**src/rtl/cp0_pkg.sv**
```systemverilog
// Package: cp0_pkg
// Shared constants for the coprocessor-0 interrupt/exception controller:
// CP0 register numbers, SR/Cause bit positions, ExcCode values and the
// EPC computation used when an exception is taken.
package cp0_pkg;

  localparam logic [4:0] CP0_SR    = 5'd12;
  localparam logic [4:0] CP0_CAUSE = 5'd13;
  localparam logic [4:0] CP0_EPC   = 5'd14;
  localparam logic [4:0] CP0_PRID  = 5'd15;

  localparam int unsigned IE_BIT  = 0;
  localparam int unsigned EXL_BIT = 1;
  localparam int unsigned IM_LSB  = 10;
  localparam int unsigned IP_LSB  = 10;
  localparam int unsigned BD_BIT  = 31;
  localparam int unsigned EXC_LSB = 2;

  localparam logic [4:0] INT  = 5'd0;
  localparam logic [4:0] ADEL = 5'd4;
  localparam logic [4:0] ADES = 5'd5;
  localparam logic [4:0] RI   = 5'd10;
  localparam logic [4:0] OV   = 5'd12;

  // A delay-slot instruction restarts at its branch, one word earlier.
  // The subtraction wraps modulo 2^32.
  function automatic logic [31:0] calc_epc(input logic [31:0] pc, input logic bd);
    logic [31:0] aligned;
    aligned = {pc[31:2], 2'b00};
    return bd ? (aligned - 32'd4) : aligned;
  endfunction

endpackage

```
**src/rtl/irq_sync.sv**
```systemverilog
// Module: irq_sync
// WIDTH-wide two-flop synchroniser for asynchronous interrupt lines.
// Only built when IRQ_SYNC_EN is defined; the default build has no use for it.
// Ports:
//   clk   - system clock
//   reset - synchronous, active-low reset (both flops clear to 0)
//   d     - asynchronous input lines
//   q     - synchronised lines (second flop)
`ifdef IRQ_SYNC_EN
module irq_sync #(
  parameter int WIDTH = 1
) (
  input  logic             clk,
  input  logic             reset,
  input  logic [WIDTH-1:0] d,
  output logic [WIDTH-1:0] q
);

  logic [WIDTH-1:0] meta;

  always_ff @(posedge clk) begin
    if (!reset) begin
      meta <= '0;
      q    <= '0;
    end else begin
      meta <= d;
      q    <= meta;
    end
  end

endmodule
`endif

```
**src/rtl/cp0_irq_ctrl.sv**
```systemverilog
// Module: cp0_irq_ctrl
// Coprocessor-0 exception/interrupt controller for the pipelined MIPS core,
// sampled at the M stage. Holds SR, Cause, EPC and PRId, arbitrates external
// interrupts against synchronous exceptions, raises a combinational
// flush/redirect request, and services mfc0, mtc0 and eret.
// Build option: IRQ_SYNC_EN - when defined, hw_int passes through a two-flop
//   synchroniser (irq_sync) before use, adding two cycles of latency.
// Ports:
//   clk, reset           - clock, synchronous active-low reset
//   hw_int[NUM_IRQ]      - level-sensitive device interrupt lines
//   pc_m, bd_m           - PC and delay-slot flag of the M instruction
//   exc_valid_m, exc_code_m - synchronous exception from M and its ExcCode
//   eret_m               - eret in M
//   we, addr, wdata      - mtc0 write strobe, CP0 register number, data
//   rdata                - mfc0 read data (combinational from addr)
//   req, exc_pc          - flush/redirect request and redirect target
//   epc_out              - current EPC
module cp0_irq_ctrl
  import cp0_pkg::*;
#(
  parameter int          NUM_IRQ    = 6,
  parameter logic [31:0] PRID_VAL   = 32'h0000_0001,
  parameter logic [31:0] HANDLER_PC = 32'h0000_4180
) (
  input  logic               clk,
  input  logic               reset,
  input  logic [NUM_IRQ-1:0] hw_int,
  input  logic [31:0]        pc_m,
  input  logic               bd_m,
  input  logic               exc_valid_m,
  input  logic [4:0]         exc_code_m,
  input  logic               eret_m,
  input  logic               we,
  input  logic [4:0]         addr,
  input  logic [31:0]        wdata,
  output logic [31:0]        rdata,
  output logic               req,
  output logic [31:0]        exc_pc,
  output logic [31:0]        epc_out
);

  logic [NUM_IRQ-1:0] hw_int_eff;

`ifdef IRQ_SYNC_EN
  irq_sync #(.WIDTH(NUM_IRQ)) u_irq_sync (
    .clk   (clk),
    .reset (reset),
    .d     (hw_int),
    .q     (hw_int_eff)
  );
`else
  assign hw_int_eff = hw_int;
`endif

  logic               sr_ie;
  logic               sr_exl;
  logic [NUM_IRQ-1:0] sr_im;
  logic [4:0]         cause_exc;
  logic [NUM_IRQ-1:0] cause_ip;
  logic               cause_bd;
  logic [31:0]        epc;

  logic int_req;
  logic ex_req;
  logic sr_wr;
  logic epc_wr;

  // Interrupts look at the live lines, not the registered IP copy, so a
  // line edge can take effect in the same cycle.
  assign int_req = (|(hw_int_eff & sr_im)) & sr_ie & ~sr_exl;
  assign ex_req  = exc_valid_m & ~sr_exl;
  assign req     = int_req | ex_req;

  assign sr_wr  = we && (addr == CP0_SR);
  assign epc_wr = we && (addr == CP0_EPC);

  // The req/eret updates come after the mtc0 updates so they override EXL
  // and EPC, while IE/IM from a same-cycle SR write still land.
  always_ff @(posedge clk) begin
    if (!reset) begin
      sr_ie     <= 1'b0;
      sr_exl    <= 1'b0;
      sr_im     <= '0;
      cause_exc <= 5'd0;
      cause_ip  <= '0;
      cause_bd  <= 1'b0;
      epc       <= 32'd0;
    end else begin
      cause_ip <= hw_int_eff;

      if (sr_wr) begin
        sr_ie  <= wdata[IE_BIT];
        sr_exl <= wdata[EXL_BIT];
        sr_im  <= wdata[IM_LSB +: NUM_IRQ];
      end
      if (epc_wr) begin
        epc <= {wdata[31:2], 2'b00};
      end

      if (req) begin
        sr_exl    <= 1'b1;
        cause_exc <= int_req ? INT : exc_code_m;
        cause_bd  <= bd_m;
        epc       <= calc_epc(pc_m, bd_m);
      end else if (eret_m) begin
        sr_exl <= 1'b0;
      end
    end
  end

  logic [31:0] sr_word;
  logic [31:0] cause_word;

  always_comb begin
    sr_word                     = 32'd0;
    sr_word[IE_BIT]             = sr_ie;
    sr_word[EXL_BIT]            = sr_exl;
    sr_word[IM_LSB +: NUM_IRQ]  = sr_im;

    cause_word                    = 32'd0;
    cause_word[EXC_LSB +: 5]      = cause_exc;
    cause_word[IP_LSB +: NUM_IRQ] = cause_ip;
    cause_word[BD_BIT]            = cause_bd;
  end

  always_comb begin
    rdata = 32'd0;
    case (addr)
      CP0_SR:    rdata = sr_word;
      CP0_CAUSE: rdata = cause_word;
      CP0_EPC:   rdata = epc;
      CP0_PRID:  rdata = PRID_VAL;
      default:   rdata = 32'd0;
    endcase
  end

  always_comb begin
    exc_pc = 32'd0;
    if (req) begin
      exc_pc = HANDLER_PC;
    end else if (eret_m) begin
      exc_pc = epc;
    end
  end

  assign epc_out = epc;

endmodule

```
**config.mk**
```make
export PLATFORM = asap7
export DESIGN_NAME = cp0_irq_ctrl
export DESIGN_NICKNAME = d
export VERILOG_FILES = /design/src/rtl/cp0_pkg.sv /design/src/rtl/irq_sync.sv /design/src/rtl/cp0_irq_ctrl.sv
export SDC_FILE = /design/constraint.sdc
export NUM_CORES = 1
export LEC_CHECK = 0
export ABC_CLOCK_PERIOD_IN_PS = 354
export BUFFER_PORTS_ARGS = -buffer_cell BUFx2_ASAP7_75t_R
export CAP_MARGIN = 5
export CORE_MARGIN = 1
export CORE_UTILIZATION = 50
export CORNER = TC
export CTS_CLUSTER_DIAMETER = 5
export CTS_CLUSTER_SIZE = 20
export DETAILED_ROUTE_END_ITERATION = 6
export PLACE_DENSITY = 0.89
export SYNTH_ARGS = -nofsm -noshare
export SYNTH_HDL_FRONTEND = slang
export SYNTH_HIERARCHICAL = 1
export SYNTH_MINIMUM_KEEP_SIZE = 0
export SYNTH_SLANG_ARGS = --single-unit
```
**constraint.sdc**
```tcl
# times in ps, capacitances in fF
create_clock -name clk -period 354 [get_ports clk]
set_input_delay 17.7 -clock clk [delete_from_list [all_inputs] [get_ports clk]]
set_output_delay 17.7 -clock clk [all_outputs]
set_load 2 [all_outputs]
```
==> results of run 1 <==
[per-layer routing]
| metal | GRT usage | wire length, um | vias to the layer above |
|---|---|---|---|
| M1 | - | - | 2014 |
| M2 | 0.2496 | 531 | 2652 |
| M3 | 0.2607 | 799 | 436 |
| M4 | 0.04464 | 181 | 108 |
| M5 | 0.04174 | 92 | 0 |
| M6 | 0 | 0 | 0 |
| M7 | 0 | 0 | - |
[worst paths after layout]
path	startpoint	endpoint
max	sr_im[0]	exc_pc[8]
min	pc_m[6]	epc_out[6]
max reg2reg	sr_im[5]	epc_out[31]
min reg2reg	sr_ie	sr_ie
[worst min-delay path, stage by stage]
cell and delay, ps:
BUFx2 22, XOR2x2 25, AOI211x1 16
[state kept, by name, summed over array words and instances, names as in the netlist]
| name | count |
|---|---|
| sr_exl | 1 |
| cause_bd | 1 |
| sr_ie | 1 |
| sr_im | 6 |
| cause_exc | 5 |
| epc_out | 30 |
| cause_ip | 6 |
[what timing repair did]
item | 4_1_cts | 5_1_grt
hold buffers | 51 | 14
pin swaps | 1 | 2
cloned | 0 | 1
resized for setup | 3 | 3
hold endpoints to repair | 35 | 14
setup endpoints to repair | 27 | 27
setup buffers | 2 | 2
[per-stage QoR]
stage,worst slack [ps],util,TNS (ps),hold WS [ps]
after floorplan,69.91,-,0,23.75
after global placement,60.71,0.6485,0,42.47
after detailed placement,57.83,0.6485,0,42.00
after CTS,1.398,0.6984,0,0.1253
after global routing,-5.977,0.7117,-12.74,0.4028
final,4.922,0.7117,0,1.631
[cell usage after synthesis, types with 2 or more instances]
cell type and number:
INVx1 50, OA222x2 6, AOI21x1 2, XNOR2x2 14, OR4x1 15, NAND2x1 35, XNOR2x1 2, AND3x1 30
OAI22x1 6, DFFHQNx1 50, OR2x2 9, NOR2x1 25, OR5x1 11, AO22x1 2, AND4x1 5, AOI211x1 10
OR3x1 25, AND2x2 20, OA21x2 27, AO21x1 20, BUFx2 34, OA211x2 29, BUFx3 2, XOR2x2 10
OAI21x1 2
[final cells by class]
cell class | count | area [um2] | share of cell area
Tie cell | 4 | 0.1750 | 0.002411
Multi-Input combinational cell | 309 | 33.05 | 0.4555
Clock buffer | 7 | 1.006 | 0.01386
Clock inverter | 1 | 0.1021 | 0.001406
Sequential cell | 50 | 14.58 | 0.2009
Inverter | 51 | 2.245 | 0.03094
Timing Repair Buffer | 257 | 19.25 | 0.2652
Tap cell | 74 | 2.158 | 0.02974
[power breakdown]
part	switching, mW	total (mW)	internal (mW)
clock network	0.0580	0.114	0.0562
registers	0.0101	0.191	0.181
logic	0.0681	0.143	0.0747
[kinds of logic after synthesis]
family / Yosys count / synth area share
and+or+nand+nor: 177 / 0.3081
other: 1 / 0.0008319
xor gates and xnor gates: 26 / 0.07987
DFF: 50 / 0.2773
AOI/OAI and AO/OA: 106 / 0.2407
buffers and inverters: 87 / 0.09318
==> flow_summary.yaml, run 1 <==
run_status:
  status: "completed"
sta:
  slew_headroom: 0.4999
  rsz0062_at_grt: "true"
  fin_crit_sh: 0.9861
  worst_pin_slew_ps: 160.0
  fin_crit_ps: 349.1
  finalSetupViolCount: 0
  finalHoldViolations: 0
  fmax_mhz: 2865
  drv_slew: 0
  skew_ps: 5.938
worst_setup_path:
  r2r_slack_ps: 30
  rr_worst_depth: 9
  crit_top_cell: "INVx1"
  path_cells: "INVx1 -> AO22x1 -> AO221x1 -> OAI21x1 -> INVx1 -> BUFx6f -> AO21x1 -> BUFx2"
  crit_arrival_ps: 331
  slowest_delay_ps: 63
  slowest_stage: "DFFHQNx1"
  critPathLaunchType: "register"
  path_class: "register to output pin"
  crit_path_end_kind: "output pin"
  crit_buf_inv: 4
  cp.depth: 8
  crit_family: "compound AO/OA/AOI/OAI gates"
  crit_required_ps: 336
  crit_fanout: 17
grt:
  grt_max_degree: 62
  grt_pass1_wl_mm: 2.438
  grt_overflow: 0
  grt_pass1_vias: 5062
  grt_usage: 0.1230
synthesis:
  synth_top_cell_area_share: 0.2773
  synth_seq_cells: 50
  ys_seq_area_frac: 0.2773
  avgSynthCellArea_um2: 0.1176
  yosys_most_used_dff: "DFFHQNx1"
  async_reset_ff_frac: 0
  yosys_warnings: 32
  synth_top_area_cell: "DFFHQNx1"
  synth_cell_types: 31
  syn_inst: 447
  synth_area_um2: 52.58
  synthTopCellsByArea: "DFFHQNx1, OA211x2, NAND2x1"
clocking:
  path_clk_slew_ps: 50
  numCtsBuffers: 5
  cts_sinks: 50
  root_buffer: "BUFx2"
  cts_tree: "built"
  clk_latency_ps: 59
  cts_max_level: 2
  cts_buffer_depth: 2
pwr:
  finalPower_mw: 0.4480
  power_density_mw_per_mm2: 6174
  p_leak_nw: 67.25
  ir_drop_uv: 2471
layout:
  fillers: 488
  diodes: 0
  fin_nets: 764
  design_area_um2: 72.56
  drive_gt1_frac: 0.5626
  layout_commonest_cell: "BUFx2"
  most-common-layout-cells: "BUFx2, INVx1, DFFHQNx1, NAND2x1, AND3x1"
  syn_to_final_growth_pct: 38.02
  stdcell_count: 753
run:
  maxCapViolations: 0
detailed_routing:
  vias: 5210
  first_pass_iters: 4
  drt_iter0_markers: 117
  route.detailed.drc: 0
  routed_wl_mm: 1.604
  post_drt_wl_per_cell_um: 2.130
  detail_route.vias_per_cell: 6.919
  ant_nets: 0
floorplan:
  num_rows: 37
  core_area_um2: 102.0
  die_y_um: 12.25
  die_x_um: 12.25
  dieArea_um2: 150.2
  initial_core_util: 0.5157
  ioPinCount: 183
place:
  routabilityCongestion: 0.5796
  dpl.hpwl_mm: 1.159
  detailed_place.area_um2: 66.12
  portBuffers: 176
  place_inst: 675
worst_hold_path:
  min_path_type: "input pin to register"
  whs_path_depth: 3
(Power assumes the default switching activity.)
==> run 2: changes to the inputs <==
--- a/config.mk
+++ b/config.mk
@@ -9,12 +9,12 @@
 export BUFFER_PORTS_ARGS = -buffer_cell BUFx2_ASAP7_75t_R
 export CAP_MARGIN = 5
 export CORE_MARGIN = 1
-export CORE_UTILIZATION = 50
+export CORE_UTILIZATION = 40
 export CORNER = TC
 export CTS_CLUSTER_DIAMETER = 5
 export CTS_CLUSTER_SIZE = 20
 export DETAILED_ROUTE_END_ITERATION = 6
-export PLACE_DENSITY = 0.89
+export PLACE_DENSITY = 0.75
 export SYNTH_ARGS = -nofsm -noshare
 export SYNTH_HDL_FRONTEND = slang
 export SYNTH_HIERARCHICAL = 1
==> flow_summary.yaml, run 2 (synthesized netlist as in run 1, its figures left out) <==
worst_setup_path:
  crit_arrival_ps: 320
  path_class: "register to output pin"
  crit_fanout: 17
  crit_path_end_kind: "output pin"
  critPathLaunchType: "register"
  crit_required_ps: 336
grt:
  grt_pass1_vias: 4837
  grt_overflow: 0
  grt_max_degree: 63
  grt_usage: 0.09932
  grt_pass1_wl_mm: 2.343
clocking:
  cts_sinks: 50
  root_buffer: "BUFx4"
  clk_latency_ps: 59
  numCtsBuffers: 5
  path_clk_slew_ps: 31
  cts_tree: "built"
  cts_buffer_depth: 2
  cts_max_level: 2
floorplan:
  core_area_um2: 129.2
  ioPinCount: 183
  dieArea_um2: 181.3
  die_y_um: 13.46
  num_rows: 42
  die_x_um: 13.46
  initial_core_util: 0.4069
sta:
  fin_setup_tns_ps: 0
  fin_crit_ps: 338.0
  slew_headroom: 0.5685
  worst_pin_slew_ps: 138.1
  finalHoldViolations: 0
  drv_slew: 0
  fmax_mhz: 2959
  skew_ps: 3.774
  rsz0062_at_grt: "false"
  finalSetupViolCount: 0
  fin_crit_sh: 0.9547
detailed_routing:
  detail_route.vias_per_cell: 6.878
  post_drt_wl_per_cell_um: 2.122
  routed_wl_mm: 1.579
  m4_length_um: 172
  wl_m3_um: 740
  drt_iter0_markers: 157
  route.detailed.drc: 0
  top_layer_used: "M5"
  ant_nets: 0
  wirelength_m2_um: 578
  first_pass_iters: 3
  vias: 5117
run:
  maxCapViolations: 0
layout:
  fin_util: 0.5535
  most-common-layout-cells: "BUFx2, DFFHQNx1, INVx1, NAND2x1, AND3x1"
  stdcell_count: 744
  drive_gt1_frac: 0.5515
  syn_to_final_growth_pct: 36.02
  fin_nets: 745
  layout_commonest_cell: "BUFx2"
  diodes: 0
  largest_reg_flops: 30
pwr:
  sequentialPowerShare: 0.430
  p_sw_mw: 0.1331
  p_leak_nw: 65.71
  power_density_mw_per_mm2: 6224
  pwr-share-comb: 0.313
  internal_power_mw: 0.3120
  pwr-share-clk: 0.257
  swShare: 0.2990
  ir_drop_uv: 2297
  finalPower_mw: 0.4451
worst_hold_path:
  min_path_type: "input pin to register"
place:
  portBuffers: 176
  place_inst: 682
  routabilityCongestion: 0.5607
  dpl.hpwl_mm: 1.145
run_status:
  status: "completed"
run 2: cell count changes in the layout (fill, tap and decap cells not counted), sizes merged:
cell  before  now
BUF      264  245
run 2: layout make-up:
type	instances	area (um2)
flip-flops and latches	50	14.58
fillers	684	57.69
clock inverters	1	0.07290
well taps	84	2.449
repair buffers	238	17.90
inverters	51	2.260
tie cells	4	0.1750
clock buffers	7	1.021
multi-input cells	309	33.05
run 2: path summary, 6_finish.rpt:
| kind | startpoint | endpoint | slack, ps | depth (start not counted) |
|---|---|---|---|---|
| setup reg to reg | sr_im[5] | epc_out[7] | 33 | 9 |
| hold / removal | pc_m[4] | epc_out[4] | 3 | 4 |
| hold reg to reg | epc_out[17] | epc_out[17] | 86 | 2 |
| setup / recovery | sr_im[0] | exc_pc[7] | 16 | 8 |
run 2: routing by layer:
layer	global-route usage	vias up
M4	0.04460	122
M6	0	0
M7	0	-
M2	0.2102	2611
M5	0.03440	0
M1	-	1976
M3	0.1961	408
run 2: critical path, stage by stage (launching register included):
cell,delay (ps)
DFFHQNx1,63
INVx1,10
AO22x1,26
AO221x1,36
OAI21x1,28
INVx2,15
BUFx10,29
AO21x1,25
BUFx2,22
run 2: what timing repair did:
action / in CTS / in global routing
gates cloned: 0 / 2
pin swaps: 0 / 2
setup endpoints to repair: 17 / 28
hold buffers: 47 / 1
gates resized for setup: 2 / 3
hold endpoints to repair: 35 / 1
setup buffers: 0 / 4
run 2: metrics by stage:
stage	hold WS [ps]	setup WS, ps	instance area, um2
4_1_cts	0.09217	4.037	70.79
3_3_place_gp	42.83	58.81	66.21
2_1_floorplan	23.75	69.91	52.71
5_1_grt	1.891	3.722	71.51
6_report	2.962	16.03	71.51
3_5_place_dp	42.59	58.36	66.21
run 2: power groups by stage:
| stage | Sequential (mW) | Combinational (mW) | Clock, mW |
|---|---|---|---|
| final | 0.191 | 0.139 | 0.114 |
| after global routing | 0.192 | 0.146 | 0.120 |
| after CTS | 0.191 | 0.136 | 0.115 |
| after detailed placement | 0.198 | 0.125 | 0 |
| after global placement | 0.198 | 0.124 | 0 |
| after floorplan | 0.197 | 0.0818 | 0 |
